`src/rtl/path_metric_argbest.sv`:
```
// Pipelined arg-min / arg-max over N_STATES packed unsigned path metrics.
// One registered comparator-tree level per cycle; a tie always goes to the lower state index.
module path_metric_argbest #(
    parameter int N_STATES = 64,
    parameter int METRIC_W = 7
) (
    input  logic                          clk,
    input  logic                          rst,
    input  logic                          flush,
    input  logic                          in_valid,
    input  logic                          find_min,
    input  logic [N_STATES*METRIC_W-1:0]  metrics,
    output logic                          out_valid,
    output logic [$clog2(N_STATES)-1:0]   best_index,
    output logic [METRIC_W-1:0]           best_metric,
    output logic                          busy
);
    localparam int IDX_W  = $clog2(N_STATES);
    localparam int LEVELS = $clog2(N_STATES);
    localparam int NODES  = 2 * N_STATES;

    // Heap numbering: node 1 is the root, node n has children 2n (lower index) and 2n+1;
    // leaves N_STATES..2*N_STATES-1 carry states 0..N_STATES-1 straight from the input.
    logic [METRIC_W-1:0] node_met [1:NODES-1];
    logic [IDX_W-1:0]    node_idx [1:NODES-1];
    logic [LEVELS:0]     vld_at;
    logic [LEVELS-1:0]   mode_at;

    assign vld_at[0]  = in_valid;
    assign mode_at[0] = find_min;

    for (genvar k = 0; k < N_STATES; k++) begin : g_leaf
        assign node_met[N_STATES+k] = metrics[k*METRIC_W +: METRIC_W];
        assign node_idx[N_STATES+k] = IDX_W'(k);
    end

    for (genvar lv = 1; lv <= LEVELS; lv++) begin : g_level
        logic vld_q;
        logic load;

        assign load       = vld_at[lv-1] & ~flush;
        assign vld_at[lv] = vld_q;

        // Stage valid: dropped by flush, otherwise follows the previous stage
        always_ff @(posedge clk or posedge rst) begin
            if (rst) begin
                vld_q <= 1'b0;
            end else if (flush) begin
                vld_q <= 1'b0;
            end else begin
                vld_q <= vld_at[lv-1];
            end
        end

        // The final level has no consumer for the mode, so it is not stored there
        if (lv < LEVELS) begin : g_mode
            logic mode_q;

            // Mode travels alongside its own sample
            always_ff @(posedge clk or posedge rst) begin
                if (rst) begin
                    mode_q <= 1'b0;
                end else if (load) begin
                    mode_q <= mode_at[lv-1];
                end else begin
                    mode_q <= mode_q;
                end
            end

            assign mode_at[lv] = mode_q;
        end

        for (genvar j = 0; j < (N_STATES >> lv); j++) begin : g_node
            localparam int NODE = (N_STATES >> lv) + j;
            logic [METRIC_W-1:0] met_q;
            logic [IDX_W-1:0]    idx_q;
            logic                right_wins;

            // Right child must be strictly better, so equal metrics keep the lower index
            assign right_wins = mode_at[lv-1] ? (node_met[2*NODE+1] < node_met[2*NODE])
                                              : (node_met[2*NODE+1] > node_met[2*NODE]);

            // Node winner register, loaded only when a live sample arrives
            always_ff @(posedge clk or posedge rst) begin
                if (rst) begin
                    met_q <= '0;
                    idx_q <= '0;
                end else if (load) begin
                    met_q <= right_wins ? node_met[2*NODE+1] : node_met[2*NODE];
                    idx_q <= right_wins ? node_idx[2*NODE+1] : node_idx[2*NODE];
                end else begin
                    met_q <= met_q;
                    idx_q <= idx_q;
                end
            end

            assign node_met[NODE] = met_q;
            assign node_idx[NODE] = idx_q;
        end
    end

    assign out_valid   = vld_at[LEVELS];
    assign best_index  = node_idx[1];
    assign best_metric = node_met[1];
    assign busy        = |vld_at[LEVELS:1];

endmodule

```
`config.mk`:
```
export PLATFORM = ihp-sg13g2
export DESIGN_NAME = path_metric_argbest
export DESIGN_NICKNAME = d
export VERILOG_FILES = /design/src/rtl/path_metric_argbest.sv
export SDC_FILE = /design/constraint.sdc
export NUM_CORES = 2
export LEC_CHECK = 0
export BUFFER_PORTS_ARGS = -buffer_cell sg13g2_buf_2
export CORE_ASPECT_RATIO = 0.75
export CORE_MARGIN = 22
export CORE_UTILIZATION = 55
export DETAILED_ROUTE_END_ITERATION = 8
export GPL_TIMING_DRIVEN = 0
export PLACE_DENSITY = 0.76
export REMOVE_ABC_BUFFERS = 1
export SYNTH_ARGS = -nofsm -noshare
export SYNTH_HDL_FRONTEND = slang
export SYNTH_SLANG_ARGS = --single-unit
```
`constraint.sdc`:
```
create_clock -name clk -period 19.2 [get_ports clk]
set_clock_uncertainty 0.15 [all_clocks]
set_input_delay 3.84 -clock clk [delete_from_list [all_inputs] [get_ports clk]]
set_output_delay 3.84 -clock clk [all_outputs]
set_load 0.1 [all_outputs]
```
After elaboration in Yosys (flattened, before gate mapping)

Index checks and enable logic that the tools add are counted.

Bits in registers: 830
Input bits: 453
Output and inout bits: 15
Word-level logic and storage cells: 466

Order comparisons: 126
Mux-type cells: 195
Bitwise logic cells: 7
Reduce and logical (&&, ||, !) cells: 1

Operators with widths:

| kind               | number |
|---|---|
| 7-bit > comparator | 63 |
| 7-bit < comparator | 63 |
| 7-bit two-way mux  | 63 |
| 6-bit two-way mux  | 31 |
| 1-bit two-way mux  | 101 |
| 1-bit bitwise AND  | 6 |
| 6-bit OR reduction | 1 |
| 1-bit inverter     | 1 |

Depth between registers and ports, before layout

Word-level depth: 3
Gate-level depth with buffers: 11
Depth with buffers taken out: 8

Worst setup path after synthesis

No wires, ideal clock.

Path type: input to register
Start: input port metrics[294]
End: register g_level[1].g_node[21].met_q[2]
Library setup time: 122 ps
Arrival: 4976 ps
Required time: 18928 ps
Slack: 13952 ps
Stages on the path: 11
Buffers on the path: 3
Cells stage by stage: buf_4 -> nor2b_1 -> a221oi_1 -> nor3_1 -> o21ai_1 -> a221oi_1 -> buf_2 -> xnor2_1 -> buf_4 -> mux2_1 -> mux2_1

Cells in the longest elaborated chain, start to end: 3
Elaborated cells on any way between the ends: 4
Those cells by class: order compare: 2; mux: 2

Ends and longest elaborated chain:

| element                                                  | RTL line | RTL |
|---|---|---|
| from (decl)                                              | 12       | `input logic [N_STATES*METRIC_W-1:0] metrics,` |
| 7-bit > comparator or 7-bit < comparator (tied branches) | 81, 80   |  |
| 1-bit two-way mux (*)                                    | 80       | `assign right_wins = mode_at[lv-1] ? (node_met[2*NODE+1] < node_met[2*NODE])` |
| 7-bit two-way mux (*)                                    | 89       | `met_q <= right_wins ? node_met[2*NODE+1] : node_met[2*NODE];` |
| to (signal assigned)                                     | 89       |  |
| to (signal assigned)                                     | 92       | `met_q <= met_q;` |
| to (decl)                                                | 75       | `logic [METRIC_W-1:0] met_q;` |

Every way passes the cells marked *; elsewhere a longest branch is shown, timed or not.
A chain may end at the register's enable or synchronous reset.

Worst setup path after layout

Start: input port flush
End: register g_level[1].g_node[1].met_q[5]

Cells in the longest elaborated chain, start to end: 2

Ends and longest elaborated chain:

| element              | RTL line | RTL |
|---|---|---|
| from (decl)          | 9        | `input logic flush,` |
| 1-bit inverter       | 41       | `assign load = vld_at[lv-1] & ~flush;` |
| 1-bit bitwise AND    | 41       |  |
| to (signal assigned) | 89       |  |
| to (signal assigned) | 92       |  |
| to (decl)            | 75       |  |

No other way between the ends.

==> metrics.log <==
INFO  metric outcome = finished with violations
INFO  metric violations_in_the_final_reports = max-fanout violations
INFO  metric fraction_of_final_layout_cells_sized_beyond_drive_strength_1 = 11.0%
INFO  metric worst_pin_slew = 0.660 ns
INFO  metric power_per_cell_area = 61.3 nW/µm²
INFO  metric synth_seq_cells = 577
INFO  metric cts_setup_buffers = 0
INFO  metric postSynth.topFlopCell = dfrbpq_1
INFO  metric leakage = 3890 nW
INFO  metric fp.dieH = 364 µm
INFO  metric clock_latency = 0.34 ns
INFO  metric critPathMostFrequentCell = buf_1
INFO  metric antenna_violations_before_repair = 1
INFO  metric finalCritPeriodShare = 35.1%
INFO  metric hold_path_cells = 2
INFO  metric synth_top_area_share = 37.5%
INFO  metric gpl.final_weighted_congestion = 0.573
INFO  metric globalRouteTotalUtil = 12.2%
INFO  metric final-max-slew-violation-count = 0
INFO  metric vdd_ir_drop_max = 2.62 mV
INFO  metric r2r_setup_slack = 16.26 ns
INFO  metric fmax = 149 MHz
INFO  metric post_dp_cell_area = 77200 µm²
INFO  metric min_delay_worst_endpoint = g_level[2].g_node[15].idx_q[1]
INFO  metric area_of_all_placed_cells_without_fillers = 81700 µm²
INFO  metric crit-reg2reg-capture = g_level[2].g_node[13].idx_q[0]
INFO  metric path_max_fanout = 8
INFO  metric gr-total-overflow = 0
INFO  metric cp_slowest_stage_delay = 0.31 ns
INFO  metric area_growth_syn_to_layout = 8.50%
INFO  metric synth_sequential_area_ratio = 37.5%
INFO  metric design.portCount = 468
INFO  metric core-area = 135000 µm²
INFO  metric pin_count_of_the_biggest_net_entering_global_routing = 17
INFO  metric postCtsHoldBufs = 0
INFO  metric worst_r2r_startpoint = g_level[1].g_mode.mode_q
INFO  metric synthesis.area_per_instance = 15.2 µm²
INFO  metric grt_pass1_wl = 252 mm
INFO  metric firstDrtPassIters = 5
INFO  metric synth_top_cells_by_area = dfrbpq_1 38%, mux2_1 20%, nand2b_1 4.5%, o21ai_1 4.5%, buf_1 3.4%
INFO  metric cp_data_arrival_time = 6.77 ns
INFO  metric wirelength = 168 mm
INFO  metric cts.path.max_buffers = 3
INFO  metric timing.max_cap.violations = 0
INFO  metric min-delay-start = g_level[2].g_node[15].idx_q[1]
INFO  metric crit_path_end_kind = flip-flop
INFO  metric fanout_violations = 1
INFO  metric dp_worst_setup_slack = 12.00 ns
INFO  metric n_tap_cell = 0
INFO  metric layout.nets = 5782
INFO  metric timing.final.ws_setup = 12.47 ns
INFO  metric r2r.worst_path.cells = 11
INFO  metric final.min_clock_period = 6.73 ns
INFO  metric worst-endpoint-required = 19.24 ns
INFO  metric starting_density_of_the_core = 55.6%
INFO  metric synth_simple_gate_area_share = 19.1%
INFO  metric worst_setup_path_start_kind = input port
INFO  metric post_cts_resized = 0
INFO  metric tritoncts = done
INFO  metric min_path_type = flip-flop to flip-flop
INFO  metric hpwlAfterDp = 136 mm
INFO  metric dieArea = 172000 µm²
INFO  metric post-route-util = 60.3%
INFO  metric io_buffers = 467
INFO  metric mappedNetlistArea = 75300 µm²
INFO  metric yosysWarningCount = 1
INFO  metric first_global_vias = 36400
INFO  metric htree_levels = 4
INFO  metric slowest_stage = o21ai_1
INFO  metric cts.sink_count = 577
INFO  metric timing.final.setup_violations = 0
INFO  metric drt-initial-drc-count = 1944
INFO  metric yosys.area_share.xor_xnor = 1.89%
INFO  metric muxShareOfSynthArea = 19.6%
INFO  metric floorplan.die.width = 471 µm
INFO  metric slew_headroom = 73.7%
INFO  metric num_vias = 35700
INFO  metric synth_comb_area_leader = multiplexers
INFO  metric cts_inserted_buffers = 90
INFO  metric std_cell_rows = 84
INFO  metric routed_wire_length_per_instance = 31.5 µm
INFO  metric cts.reportedPaths.clkPinSlew = 0.02 ns
INFO  metric synth_compound_area_share = 12.4%
INFO  metric drt_drc_violations_left = 0
INFO  metric timing.critical_path.cells = buf_2 > nand2b_1 > buf_1 > buf_1 > inv_1 > buf_1 > buf_1 > buf_1 > nand2_1 > buf_1 > buf_1 > o21ai_1 > a221oi_1
INFO  metric fin_worst_hold_slack = 0.133 ns
INFO  metric setup_total_negative_slack = 0 ns
INFO  metric final-hold-violation-count = 0
INFO  metric worstSetupPathType = input port to flip-flop
INFO  metric number_of_antenna_violating_nets_in_the_routed_design = 0
INFO  metric yosys.area.top_type = dfrbpq_1
INFO  metric cts-root-buf = buf_16
INFO  metric synth_cells = 4967
INFO  metric netlist-cell-type-count = 37
INFO  metric grt_setup_unrepaired = no
INFO  metric avg_vias_per_cell = 6.68
cells in the final DEF (no fill, tap or decap), types with 89 or more instances in the layout:
cell | synthesis | layout
nand2_1 | 262 | 262
a21oi_1 | 213 | 213
nor2b_1 | 231 | 231
nand2b_1 | 375 | 375
inv_1 | 431 | 432
buf_16 | 5 | 98
buf_2 | 132 | 467
o21ai_1 | 371 | 371
nor3_1 | 89 | 89
nor2_1 | 271 | 271
mux2_1 | 812 | 812
a221oi_1 | 160 | 160
nand3_1 | 108 | 108
buf_1 | 348 | 336
dfrbpq_1 | 577 | 577
critical path: cells and delay by family:
| family | cells | cell delay, ns |
|---|---|---|
| compound gates | 2 | 0.47 |
| buf+inv | 9 | 2.04 |
| simple gates | 2 | 0.41 |
Yosys cell counts, types with 89 or more instances:
cell      number
nor2_1       271
nand2b_1     375
o21ai_1      371
nand2_1      262
dfrbpq_1     577
a221oi_1     160
nand3_1      108
inv_1        431
mux2_1       812
a21oi_1      213
buf_2        132
nor2b_1      231
buf_1        348
nor3_1        89
layer usage:
layer   GRT usage, %  routed length, µm  vias to the layer above
Metal2          28.4              82500                    16700
Metal4         0.385               6200                        4
Metal5             0                 20                        -
Metal3          20.9              79300                      902
Metal1             -                  -                    18100
final cells by class:
cell class                 instances  area, µm²
antenna                            1       5.44
clock buffer                      98       4450
clock inverter                     1       5.44
fill                            7010      53800
inverter                         433       2360
multi-input combinational       3424      39900
sequential                       577      28300
timing repair buffer             803       6680
cells by family after synthesis:
group	Yosys count
and+or+nand+nor	1624
buffers and inverters	966
AOI/OAI and AO/OA	887
muxes	815
DFF	577
xor gates and xnor gates	98
sequential cells by signal, indices dropped and copies added (netlist names):
| signal | flops |
|---|---|
| g_level.g_node.met_q | 434 |
| g_level.g_node.idx_q | 119 |
| best_metric | 7 |
| g_level.g_mode.mode_q | 5 |
| best_index | 6 |
| g_level.vld_q | 5 |
| out_valid | 1 |
worst max-delay path by stage:
stage | from | end
floorplan | rst | best_index[0]
detailed placement | flush | g_level[1].g_node[1].met_q[5]
finish | flush | g_level[1].g_node[1].met_q[5]
global route | flush | g_level[1].g_node[1].met_q[5]
global placement | flush | g_level[1].g_node[1].met_q[1]
CTS | flush | g_level[1].g_node[1].met_q[5]
stage by stage:
step	total power, W	std cells
after detailed placement	0.00387	5237
final	0.00501	5337
after global placement	0.00395	4901
after CTS	0.00499	5336
after global routing	0.00522	5336
after floorplan	0.00354	4434
power by group:
part | internal [W] | switching, W | total (W)
Sequential | 0.00211 | 0.000251 | 0.00236
Combinational | 0.000819 | 0.000709 | 0.00153
Clock | 0.000741 | 0.000377 | 0.00112
Power figures use the tool's default switching activity.
